--- src/rtl/max1270_pkg.sv ---
// Shared types and constants for the MAX1270 serial scan controller.
// Covers the FSM state enum, frame geometry, control-byte layout and channel helpers.
package max1270_pkg;

  typedef enum logic [2:0] {S_IDLE, S_SETUP, S_SHIFT, S_HOLD, S_GAP} state_t;

  localparam int CTRL_BITS    = 8;
  localparam int DEAD_BITS    = 4;
  localparam int DATA_BITS    = 12;
  localparam int FRAME_HALVES = 48;

  localparam int CB_START = 7;
  localparam int CB_CH_HI = 6;
  localparam int CB_CH_LO = 4;
  localparam int CB_RNG   = 3;
  localparam int CB_BIP   = 2;
  localparam int CB_PD_HI = 1;
  localparam int CB_PD_LO = 0;

  localparam logic [1:0] PD_EXTCLK = 2'b01;

  // Half-period index whose end raises SCLK for the first data bit (rising edge 13).
  localparam int SAMPLE_FIRST_HALF = 2 * (CTRL_BITS + DEAD_BITS) - 1;

  function automatic logic [7:0] ctrl_byte(logic [2:0] ch, logic rng, logic bip);
    ctrl_byte = {1'b1, ch, rng, bip, PD_EXTCLK};
  endfunction

  // First enabled channel strictly above cur, wrapping; cur itself only if it is the sole one.
  function automatic logic [2:0] next_ch(logic [7:0] mask, logic [2:0] cur);
    logic [2:0] idx;
    next_ch = cur;
    for (int i = 8; i >= 1; i--) begin
      idx = cur + 3'(i);
      if (mask[idx]) next_ch = idx;
    end
  endfunction

  function automatic logic [2:0] top_ch(logic [7:0] mask);
    top_ch = 3'd0;
    for (int i = 0; i < 8; i++)
      if (mask[i]) top_ch = 3'(i);
  endfunction

endpackage

--- src/rtl/max1270_sclk_gen.sv ---
// Half-period timebase for the ADC serial clock.
// tick ends every half-period; rise/fall mark the SCLK edges while run is high.
module max1270_sclk_gen #(
  parameter int CLK_DIV = 4
) (
  input  logic clk,
  input  logic rst,
  input  logic clr,
  input  logic run,
  output logic tick,
  output logic rise,
  output logic fall
);
  localparam int CW = (CLK_DIV > 2) ? $clog2(CLK_DIV) : 1;

  logic [CW-1:0] cnt;
  logic          phase;

  assign tick = (cnt == CW'(CLK_DIV - 1));
  assign rise = tick & run & ~phase;
  assign fall = tick & run & phase;

  always_ff @(posedge clk) begin
    if (rst || clr) begin
      cnt   <= '0;
      phase <= 1'b0;
    end else begin
      cnt <= tick ? '0 : cnt + CW'(1);
      if (rise || fall) phase <= ~phase;
    end
  end

endmodule

--- src/rtl/max1270_scan_ctrl.sv ---
// MAX1270 external-clock serial master: scans enabled channels round-robin
// and keeps the latest 12-bit raw code for each channel.
module max1270_scan_ctrl
  import max1270_pkg::*;
#(
  parameter int   CLK_DIV   = 4,
  parameter int   IDLE_HALF = 2,
  parameter logic RNG       = 1'b1,
  parameter logic BIP       = 1'b1
) (
  input  logic        clk,
  input  logic        rst,
  input  logic        iEnable,
  input  logic [7:0]  iChMask,
  output logic        oCSn,
  output logic        oSCLK,
  output logic        oDIN,
  input  logic        iDOUT,
  output logic [11:0] oADCh0Data,
  output logic [11:0] oADCh1Data,
  output logic [11:0] oADCh2Data,
  output logic [11:0] oADCh3Data,
  output logic [11:0] oADCh4Data,
  output logic [11:0] oADCh5Data,
  output logic [11:0] oADCh6Data,
  output logic [11:0] oADCh7Data,
  output logic        oDataValid,
  output logic [2:0]  oChIndex,
  output logic        oScanDone
);
  localparam int GW = (IDLE_HALF > 1) ? $clog2(IDLE_HALF) : 1;

  state_t                          state, state_nxt;
  logic                            start, run, commit, clr;
  logic                            tick, rise, fall;
  logic [5:0]                      bit_cnt;
  logic [GW-1:0]                   gap_cnt;
  logic                            gap_last, shift_last;
  logic [7:0]                      mask;
  logic [2:0]                      ch, ch_sel;
  logic [7:0]                      ctrl_sr, ctrl_new;
  logic [DATA_BITS-1:0]            data_sr;
  logic [7:0][DATA_BITS-1:0]       result;

  max1270_sclk_gen #(.CLK_DIV(CLK_DIV)) u_sclk (
    .clk  (clk),
    .rst  (rst),
    .clr  (clr),
    .run  (run),
    .tick (tick),
    .rise (rise),
    .fall (fall)
  );

  assign shift_last = (bit_cnt == 6'(FRAME_HALVES - 1));
  assign gap_last   = (gap_cnt == GW'(IDLE_HALF - 1));
  // From IDLE the search starts above ch7 so the lowest enabled channel wins.
  assign ch_sel     = next_ch(iChMask, (state == S_IDLE) ? 3'd7 : ch);
  assign ctrl_new   = ctrl_byte(ch_sel, RNG, BIP);
  assign clr        = start && (state == S_IDLE);

  always_comb begin
    state_nxt = state;
    start     = 1'b0;
    run       = 1'b0;
    commit    = 1'b0;
    case (state)
      S_IDLE: begin
        if (iEnable && (iChMask != 8'h00)) begin
          state_nxt = S_SETUP;
          start     = 1'b1;
        end
      end
      S_SETUP: begin
        run = 1'b1;
        if (tick) state_nxt = S_SHIFT;
      end
      S_SHIFT: begin
        // The final half-period is already low; no toggle into HOLD.
        run = !shift_last;
        if (tick && shift_last) state_nxt = S_HOLD;
      end
      S_HOLD: begin
        if (tick) begin
          state_nxt = S_GAP;
          commit    = 1'b1;
        end
      end
      S_GAP: begin
        if (tick && gap_last) begin
          if (iEnable && (iChMask != 8'h00)) begin
            state_nxt = S_SETUP;
            start     = 1'b1;
          end else begin
            state_nxt = S_IDLE;
          end
        end
      end
      default: state_nxt = S_IDLE;
    endcase
  end

  always_ff @(posedge clk) begin
    if (rst) begin
      state      <= S_IDLE;
      oCSn       <= 1'b1;
      oSCLK      <= 1'b0;
      oDIN       <= 1'b0;
      oDataValid <= 1'b0;
      oScanDone  <= 1'b0;
      ctrl_sr    <= '0;
      data_sr    <= '0;
      bit_cnt    <= '0;
      gap_cnt    <= '0;
      mask       <= '0;
      ch         <= '0;
      result     <= '0;
    end else begin
      state      <= state_nxt;
      oDataValid <= 1'b0;
      oScanDone  <= 1'b0;
      if (rise) oSCLK <= 1'b1;
      if (fall) begin
        oSCLK   <= 1'b0;
        oDIN    <= ctrl_sr[CTRL_BITS-2];
        ctrl_sr <= {ctrl_sr[CTRL_BITS-2:0], 1'b0};
      end
      if (state == S_SHIFT && tick) bit_cnt <= bit_cnt + 6'd1;
      if (state == S_SHIFT && rise && bit_cnt >= 6'(SAMPLE_FIRST_HALF))
        data_sr <= {data_sr[DATA_BITS-2:0], iDOUT};
      if (state == S_GAP && tick) gap_cnt <= gap_cnt + GW'(1);
      if (commit) begin
        oCSn       <= 1'b1;
        result[ch] <= data_sr;
        oDataValid <= 1'b1;
        oScanDone  <= (ch == top_ch(mask));
        gap_cnt    <= '0;
      end
      if (start) begin
        oCSn    <= 1'b0;
        oDIN    <= ctrl_new[CB_START];
        ctrl_sr <= ctrl_new;
        mask    <= iChMask;
        ch      <= ch_sel;
        bit_cnt <= '0;
      end
    end
  end

  assign oChIndex   = ch;
  assign oADCh0Data = result[0];
  assign oADCh1Data = result[1];
  assign oADCh2Data = result[2];
  assign oADCh3Data = result[3];
  assign oADCh4Data = result[4];
  assign oADCh5Data = result[5];
  assign oADCh6Data = result[6];
  assign oADCh7Data = result[7];

endmodule

--- config.mk ---
export PLATFORM = ihp-sg13g2
export DESIGN_NAME = max1270_scan_ctrl
export DESIGN_NICKNAME = d
export VERILOG_FILES = /design/src/rtl/max1270_pkg.sv /design/src/rtl/max1270_sclk_gen.sv /design/src/rtl/max1270_scan_ctrl.sv
export SDC_FILE = /design/constraint.sdc
export NUM_CORES = 1
export LEC_CHECK = 0
export BUFFER_PORTS_ARGS = -buffer_cell sg13g2_buf_2
export CELL_PAD_IN_SITES_DETAIL_PLACEMENT = 1
export CELL_PAD_IN_SITES_GLOBAL_PLACEMENT = 2
export CORE_MARGIN = 20
export CORE_UTILIZATION = 38
export DETAILED_ROUTE_END_ITERATION = 8
export PLACE_DENSITY_LB_ADDON = 0.3
export SYNTH_ARGS = -nofsm -noshare
export SYNTH_HDL_FRONTEND = slang
export SYNTH_HIERARCHICAL = 1
export SYNTH_SLANG_ARGS = --single-unit
--- constraint.sdc ---
create_clock -name clk -period 1.87 [get_ports clk]
set_input_delay 0.0935 -clock clk [delete_from_list [all_inputs] [get_ports clk]]
set_output_delay 0.0935 -clock clk [all_outputs]
set_load 0.02 [all_outputs]
# Yosys cells after proc, flatten, opt, wreduce, memory -nomap -nowiden
# Index checks and enable logic that the tools add are counted.
# totals
ff_bits,144
latch_bits,0
mem_bits_rw,0
mem_bits_ro,0
in_bits,12
out_inout_bits,104
wordCells,136
mem_count,0
# classes
addsub,10
mul,0
n_div,0
n_lt_le_gt_ge,10
n_eq_ne,12
n_shift,0
muxes,54
bitwise_logic,5
n_reduce_logical,22
# ops
operator,n
bitwise mux 96 bit,1
2-to-1 mux 3 bit,21
demux 12 bit (select 3 bit),1
"< comparator 3 x 4 -> 1 bit, second input constant",8
binary-select mux 1 bit (select 3 bit),7
2-to-1 mux 1 bit,18
one-hot mux 3 bit (5 select lines),1
2-to-1 mux 7 bit,2
"adder 3 bit, second input constant",4
2-to-1 mux 12 bit,1
OR reduction 2 bit,5
logical AND 1 bit,9
"inequality test 2 bit, second input constant",4
nonzero test 8 bit,1
"adder 3 x 2 -> 3 bit, second input constant",2
"adder 6 x 1 -> 6 bit, second input constant",1
"equality test 3 x 2 -> 1 bit, second input constant",2
"equality test 6 bit, second input constant",1
">= comparator 6 x 5 -> 1 bit, second input constant",1
AND reduction 5 bit,1
one-hot mux 1 bit (2 select lines),2
nonzero test 2 bit,2
"adder 3 x 1 -> 3 bit, second input constant",1
AND 1 bit,3
other kinds (12),14

# Longest topological paths before layout
# Gate-level depths: netlist (run 1).
# depth
ltp_word,13
depth_mapped,12
depth_no_buf,10

# Hierarchy
# The synthesis (run 1) kept the hierarchy.
# by_module_without_submodules
module,instances,cells_each,area_per_inst_um2,seq_area_each_um2
max1270_scan_ctrl,1,825,12931.1,6858.4
max1270_sclk_gen,1,14,255.8,147.0

# Worst setup path after synthesis (run 1)
# OpenSTA, ideal clock, no wires.
# synth_timing
path_kind,register to register
start,reg state[0]
end,"reg ch[1], in the netlist oChIndex[1]"
setup_time_ns,0.125
arrival_time_ns,1.439
required_ns,1.745
path_slack_ns,0.306
path_stages_with_launch,12
path_buffers,3
synth_period_minus_slack_ns,1.564
path_cell_list,dfrbpq_1 > buf_16 > or3_1 > buf_4 > buf_8 > a221oi_1 > a22oi_1 > a21o_1 > nor4_1 > a22oi_1 > mux2_2 > nand3_1
# synth_between
elab_chain_len,12
elab_cells_between_ends,32
classes_between,add/sub (7); eq/ne (1); mux (23); reduce/logical (1)
# synth_rtl
item,line_no,text
from (decl),max1270_scan_ctrl.sv:33,"state_t state, state_nxt;"
from (signal assigned),max1270_scan_ctrl.sv:119,state <= state_nxt;
logical NOT 3 bit,"max1270_scan_ctrl.sv:58, max1270_scan_ctrl.sv:67",
2-to-1 mux 3 bit,max1270_scan_ctrl.sv:58,"assign ch_sel = next_ch(iChMask, (state == S_IDLE) ? 3'd7 : ch);"
adder 3 bit,max1270_pkg.sv:34,idx = cur + 3'(i);
binary-select mux 1 bit (select 3 bit),max1270_pkg.sv:35,if (mask[idx]) next_ch = idx;
2-to-1 mux 1 bit (implied by the code),max1270_pkg.sv:35,
2-to-1 mux 3 bit (7 in series),max1270_pkg.sv:35,
to (signal assigned),max1270_scan_ctrl.sv:144,ch <= ch_sel;
to (decl),max1270_scan_ctrl.sv:40,"logic [2:0] ch, ch_sel;"
# Several ways; a longest one is shown, not always the timed one. The select of a mux whose other input is x is not followed.
# A chain may end at the register's enable or synchronous reset.

# Worst setup path in the final report (run 1)
# layout_timing
start,reg state[1]
end,"reg ch[1], in the netlist oChIndex[1]"
# Same word-level chain as after synthesis.

==> results of run 1 <==
[placed cells by master (no fill, tap or decap), types with 2 or more instances in the layout]
cell type and count:
nand2_1 237, nand3_1 18, or3_1 4, nand3b_1 2, dfrbpq_1 143, mux2_2 2
nand4_1 3, tiehi 143, dlygate4sd3_1 9, buf_16 16, nor3_1 22, a21oi_1 132
nand2b_1 26, xor2_1 5, mux4_1 3, a21o_1 4, nor2b_1 18, a21oi_2 2
or2_1 4, buf_8 34, nor4_1 6, a22oi_1 4, a221oi_1 19, inv_1 27
xnor2_1 8, mux2_1 6, and2_1 14, nor2_1 39, buf_1 99, nor3_2 2
nor2_2 2, o21ai_1 20, buf_2 129
[report_power, final]
part	internal [mW]	switching (mW)
Sequential	4.23	0.0350
Clock	2.56	1.14
Combinational	0.348	0.535
[what timing repair did]
item / 4_1_cts / 5_1_grt
resized for setup: 0 / 3
setup buffers: 0 / 7
setup endpoints to repair: 0 / 13
hold buffers: 9 / 0
hold endpoints to repair: 10 / 0
[final timing paths]
check	startpoint	cells past startpoint	end
worst max-delay path	state[1]$_SDFFE_PP0P_	10	oChIndex[1]$_SDFFE_PP0P_
worst min-delay path	iEnable	5	oChIndex[2]$_SDFFE_PP0P_
worst max register to register	state[1]$_SDFFE_PP0P_	10	oChIndex[1]$_SDFFE_PP0P_
worst min register to register	oADCh4Data[3]$_SDFFE_PP0P_	2	oADCh4Data[3]$_SDFFE_PP0P_
[tightest hold or removal path, cell delays in order]
cell and delay (ps):
buf_2 60, nand3_1 80, a21oi_2 110, nor2_1 70
nor3_1 40
[cells by family after synthesis]
| kind of cell | count (synthesis) | share of synthesized area [%] |
|---|---|---|
| multiplexers | 11 | 2.00 |
| buffers and inverters | 89 | 5.65 |
| AND/OR/NAND/NOR | 400 | 24.2 |
| flip-flops | 143 | 53.1 |
| other | 2 | 0.110 |
| AO/OA/AOI/OAI | 181 | 13.5 |
| XOR/XNOR | 13 | 1.43 |
[sequential cells by signal, summed over array words and instances (netlist names)]
| name | cells |
|---|---|
| data_sr | 12 |
| oADCh0Data | 12 |
| oADCh1Data | 12 |
| oADCh2Data | 12 |
| oADCh3Data | 12 |
| oADCh4Data | 12 |
| oADCh5Data | 12 |
| oADCh6Data | 12 |
| oADCh7Data | 12 |
| ctrl_sr | 7 |
| mask | 7 |
| bit_cnt | 6 |
| oChIndex | 3 |
| state | 3 |
| u_sclk/cnt | 2 |
| gap_cnt | 1 |
| oCSn | 1 |
| oDIN | 1 |
| oDataValid | 1 |
| oSCLK | 1 |
| oScanDone | 1 |
| u_sclk/phase | 1 |
[layer usage]
metal | track usage [%] | vias to the layer above | wire length [um]
Metal5 | 0 | - | 13
Metal4 | 0.137 | 2 | 616
Metal3 | 12.1 | 87 | 13100
Metal2 | 22.3 | 2995 | 18500
Metal1 | - | 3493 | -
[area by class of cell]
cell class / instances / area share [%]
Clock inverter: 15 / 0.475
Clock buffer: 49 / 8.76
Timing Repair Buffer: 238 / 12.0
Tie cell: 143 / 6.04
Inverter: 12 / 0.380
Multi-Input combinational cell: 605 / 31.6
Sequential cell: 143 / 40.8
[stage by stage]
stage          util, %  power, mW  worst slack (ps)  hold slack (ps)
6_report          51.0       8.84               140              123
5_1_grt           51.0       9.14              15.1              124
4_1_cts           50.8       8.85              39.9             94.3
3_5_place_dp      45.6       5.13              48.8              291
3_3_place_gp      45.6       5.13               167              288
2_1_floorplan        -       4.93               306              150
==> results.txt, run 1 <==
status -> complete, but fails checks
violated checks -> max-fanout violations
Initial DRC Count -> 296
Slew HR -> 86.7%
leading area contributor after synthesis -> dfrbpq_1
Critical Path Sink Type -> flop
Seq/Total Area, Yosys -> 53.1%
Worst Setup Start Kind -> flop
Slowest-stage cell, CP -> mux4_1
tap cells -> 0
wire per inst -> 26.7 um
Final Slew Violations -> 0
via density per instance -> 5.46
TritonCTS clock tree -> built
Peak VDD IR -> 0.0207 V
Total Die Area -> 51200 um2
worst skew pair latency -> 380 ps
Seq cells post-synth -> 143
Initial Util -> 39.1%
Multi-input gate area -> 5430 um2
remaining antenna violation count -> 0
Synth Flop Type -> dfrbpq_1
delay-heaviest family, CP -> multiplexers
Fin Setup TNS -> 0 ps
ANT cells -> 0
leakage -> 1020 nW
port bufs -> 115
top-count cell post-synth -> nand2_1
Synth area leaders -> dfrbpq_1 53%, nand2_1 13%, a21oi_1 9.1%
P per Cell Area -> 515 nW/um2
final std cell area, no fill -> 17200 um2
Ys Warns -> 4
Critical Path AT -> 1980 ps
share of cells above drive strength 1 -> 15.6%
worst slew pin tran -> 333 ps
crit path time final -> 1730 ps
clock tree sinks -> 143
largest net degree at the start of global routing -> 17
Cells after Synth -> 839
Placement Cell Area -> 15400 um2
first-pass GRT wire length -> 49000 um
filler cell count -> 2333
max-fanout violation count -> 1
Rows -> 48
vias -> 6577
via count of the first global-routing pass -> 6944
Synth Area per Inst -> 15.7 um2
Die H -> 226 um
first-pass iteration count of the detailed router -> 4
type of the worst setup path -> reg -> reg
Die W -> 226 um
post-synth top area share -> 53.1%
fin crit share -> 92.5%
IO Pins -> 116
reg-to-reg slack, setup -> 140 ps
Layout area overhead -> 30.3%
gr ovfl total -> 0
CTS H-tree depth -> 5
RSZ-0062 raised after global routing -> false
core area -> 33700 um2
DRC viols -> 0
post-DP HPWL -> 24900 um
Final Skew -> 13.5 ps
placed cell count -> 1125
Reg area -> 7010 um2
initial antenna violation count -> 0
CP Data Required Time -> 2120 ps
final number of hold-violating endpoints -> 0
CP Cell Sequence -> buf_1 -> nor2_2 -> buf_1 -> a221oi_1 -> mux4_1 -> a221oi_1 -> nand2b_1 -> a22oi_1 -> mux2_2 -> nand3_1
Fmax -> 578 MHz
Worst-path clk slew -> 30 ps
Final Non-Filler Cells -> 1205
Syn Std Cell Area -> 13200 um2
Max Fanout on Critical Path -> 8
Max Cap Viol -> 0
Synth top cells by count -> 237 x nand2_1, 143 x dfrbpq_1, 132 x a21oi_1, 61 x buf_1, 40 x nor2_1
largest stage delay on the critical path -> 260 ps
Total GRT Usage -> 8.35%
clock buffer depth -> 3
HP Class -> in -> reg
Nets -> 1204
Placer Congestion -> 0.504
Root Driver -> buf_8
TritonCTS buffer count -> 49
Buf/Inv on CP -> 2
Synth cell types -> 36
WL final -> 32200 um
final setup fails -> 0
Power figures use the tool's default switching activity.
==> inputs of run 2 (changes only) <==
Settings changed: CORE_UTILIZATION 38 to 37, SETUP_SLACK_MARGIN set to 0.4, SLEW_MARGIN set to 10, SYNTH_HIERARCHICAL 1 to unset.
==> run 2 against run 1 <==
Net effect:
- the run still ends with max-fanout violations unresolved
- cell area rose by 3.2%
- highest routed layer is now Metal4
- non-clock buffer count is 34 higher
- worst setup slack improved by 200 ps
- first-iteration DRC count increased by 7.4%
- synthesized area down 2.2%
==> results.txt, run 2 <==
Rows -> 48 (unchanged)
Setup WS pre-CTS -> 151 ps (+102 ps)
first-pass iteration count of the detailed router -> 4 (unchanged)
clock tree sinks -> 143 (unchanged)
Fin Setup TNS -> 0 ps (unchanged)
Final Slew Violations -> 0 (unchanged)
share of cells above drive strength 1 -> 20.9% (+5.3 points)
port bufs -> 115 (unchanged)
crit path time final -> 1530 ps (-197 ps)
leading area contributor after synthesis -> dfrbpq_1
tap cells -> 0 (unchanged)
reg-to-reg slack, setup -> 340 ps (+200 ps)
Total GRT Usage -> 8.69% (+0.34 points)
core area -> 33800 um2 (+0.26%)
Layout area overhead -> 37.4%
violated checks -> max-fanout violations
gr ovfl total -> 0 (unchanged)
Syn Std Cell Area -> 12900 um2 (-2.2%)
worst r2r path cells -> 9 (-1)
Die H -> 227 um (+0.19%)
Ys Warns -> 1 (-3)
clock buffer depth -> 3 (unchanged)
Multi-input gate area -> 5450 um2 (+0.37%)
Root Driver -> buf_8
Fmax -> 652 MHz (+13%)
type of the worst setup path -> reg -> reg
placed cell count -> 1101 (-2.1%)
CTS H-tree depth -> 5 (unchanged)
Reg area -> 7010 um2 (+0.13%)
Synth cell types -> 33 (-8.3%)
initial antenna violation count -> 0 (unchanged)
worst r2r dst -> oChIndex[0]$_SDFFE_PP0P_
r2r startpoint -> oChIndex[0]$_SDFFE_PP0P_
worst setup margin -> 337 ps (+197 ps)
Final Non-Filler Cells -> 1237 (+2.7%)
Synth Flop Type -> dfrbpq_1
wire per inst -> 27.2 um (+1.7%)
CP startpoint -> oChIndex[0]$_SDFFE_PP0P_
Synth top cells by count -> 255 x nand2_1, 143 x dfrbpq_1, 140 x a21oi_1, 57 x buf_1, 28 x nor2_1
Worst-path clk slew -> 30 ps (about the same)
Synth area leaders -> dfrbpq_1 54%, nand2_1 14%, a21oi_1 9.8%
vias -> 6719 (+2.2%)
Placer Congestion -> 0.521 (+3.4%)
Initial DRC Count -> 318 (+7.4%)
max-fanout violation count -> 1 (unchanged)
Seq cells post-synth -> 143 (unchanged)
worst slew pin tran -> 319 ps (-13.5 ps)
filler cell count -> 2349 (+0.69%)
IO Pins -> 116 (unchanged)
final std cell area, no fill -> 17700 um2 (+3.2%)
worst setup path end -> oChIndex[0]$_SDFFE_PP0P_
Critical Path Sink Type -> flop
Seq/Total Area, Yosys -> 54.3% (+1.2 points)
Max Fanout on Critical Path -> 6 (-2)
DRC viols -> 0 (unchanged)
Max Used Layer -> Metal4
Total Die Area -> 51400 um2 (+0.38%)
Metal3 wire len -> 14500 um (+11%)
final number of hold-violating endpoints -> 0 (unchanged)
TritonCTS clock tree -> built
via density per instance -> 5.43 (-0.48%)
Cells after Synth -> 828 (-1.3%)
RSZ-0062 raised after global routing -> true
routed wl Metal4 -> 696 um (+13%)
Final Skew -> 10.6 ps (-2.90 ps)
Slew HR -> 87.3% (+0.54 points)
P per Cell Area -> 476 nW/um2 (-7.5%)
via count of the first global-routing pass -> 7261 (+4.6%)
Metal2 WL -> 18400 um (-0.32%)
Placement Cell Area -> 15100 um2 (-1.5%)
remaining antenna violation count -> 0 (unchanged)
Synth Area per Inst -> 15.6 um2 (-0.89%)
Post-Route Utilization -> 52.5% (+1.5 points)
first-pass GRT wire length -> 51500 um (+4.9%)
Initial Util -> 38.2% (-0.95 points)
post-synth top area share -> 54.3% (+1.2 points)
leakage -> 982 nW (-3.3%)
worst skew pair latency -> 380 ps (about the same)
Max Cap Viol -> 0 (unchanged)
Worst Setup Start Kind -> flop
CP Data Required Time -> 2110 ps (about the same)
post-DP HPWL -> 24000 um (-3.6%)
most frequent cells in the layout -> 246 x nand2_1, 143 x tiehi, 139 x buf_2, 138 x dfrbpq_1, 136 x a21oi_1
largest net degree at the start of global routing -> 17 (unchanged)
Peak VDD IR -> 0.0142 V (-32%)
TritonCTS buffer count -> 49 (unchanged)
ANT cells -> 0 (unchanged)
final setup fails -> 0 (unchanged)
Nets -> 1236 (+2.7%)
Die W -> 227 um (+0.19%)
fin crit share -> 82.0% (-11 points)
Critical Path AT -> 1770 ps (-210 ps)
top-count cell post-synth -> nand2_1
commonest non-fill, non-tap cell in the layout -> nand2_1
WL final -> 33600 um (+4.4%)
status -> complete, but fails checks
HP Class -> in -> reg
-- run 2: cell count changes after synthesis, moves of 4 or more --
cell / previous run / this run
nor2b_1: 18 / 11
a21oi_1: 132 / 140
buf_4: 5 / 1
buf_1: 61 / 57
a221oi_1: 19 / 7
nand2_1: 237 / 255
nand4_1: 3 / 8
nor2_1: 40 / 28
and2_1: 14 / 18
mux2_1: 6 / 12
nor3_1: 22 / 16
-- run 2: timing repair --
action | in CTS | in global routing
pin swaps | 19 | 20
resized for setup | 37 | 45
endpoints found under the hold margin | 9 | 0
setup buffers | 33 | 30
endpoints found under the setup margin | 114 | 109
hold buffers | 9 | 0
-- run 2: layout make-up --
type / count / area share [%]
inverters: 13 / 0.409
repair buffers: 272 / 14.5
clock inverters: 15 / 0.461
flip-flops and latches: 143 / 39.6
tie cells: 143 / 5.85
clock buffers: 49 / 8.48
multi-input cells: 602 / 30.7
-- run 2: worst min-delay path by stage --
stage / start / end / cells after the start
global route: iEnable / state[0]$_SDFFE_PP0P_ / 6
global placement: iDOUT / data_sr[0]$_SDFFE_PP0P_ / 3
floorplan: iDOUT / data_sr[0]$_SDFFE_PP0P_ / 2
finish: iEnable / state[0]$_SDFFE_PP0P_ / 6
CTS: iEnable / state[0]$_SDFFE_PP0P_ / 6
detailed placement: oADCh3Data[8]$_SDFFE_PP0P_ / oADCh3Data[8]$_SDFFE_PP0P_ / 2
-- run 2: report_power, final --
part | total [mW] | switching, mW | internal [mW]
logic | 0.528 | 0.306 | 0.222
registers | 4.21 | 0.0211 | 4.19
clock network | 3.70 | 1.14 | 2.56
total | 8.44 | 1.47 | 6.97
-- run 2: per-stage QoR --
stage          hold WS, ps  power, mW
5_1_grt                230       8.70
3_5_place_dp           290       4.67
3_3_place_gp           284       4.67
6_report               197       8.44
4_1_cts                230       8.44
2_1_floorplan          199       4.55
-- run 2: cell families after synthesis --
logic type / after synthesis / synth area share, %
flops: 143 / 54.3
buf+inv: 82 / 4.64
xor+xnor: 14 / 1.58
mux: 12 / 1.69
other cells: 1 / 0.0563
simple gates: 400 / 24.9
compound gates: 176 / 12.8
-- run 2: per-layer routing --
layer   global-route usage, %  vias to the layer above
Metal1                      -                     3530
Metal2                   22.2                     3104
Metal3                   13.4                       85
Metal4                  0.103                        0
Metal5                      0                        -
-- run 2: worst max-delay path, cell delays in order, from the launching register on --
cell and delay (ps):
dfrbpq_2 210, buf_8 90, mux2_1 180, a221oi_1 160
a221oi_1 90, or2_1 160, nand2b_1 110, a221oi_1 190
nand2b_1 120, nand4_1 80
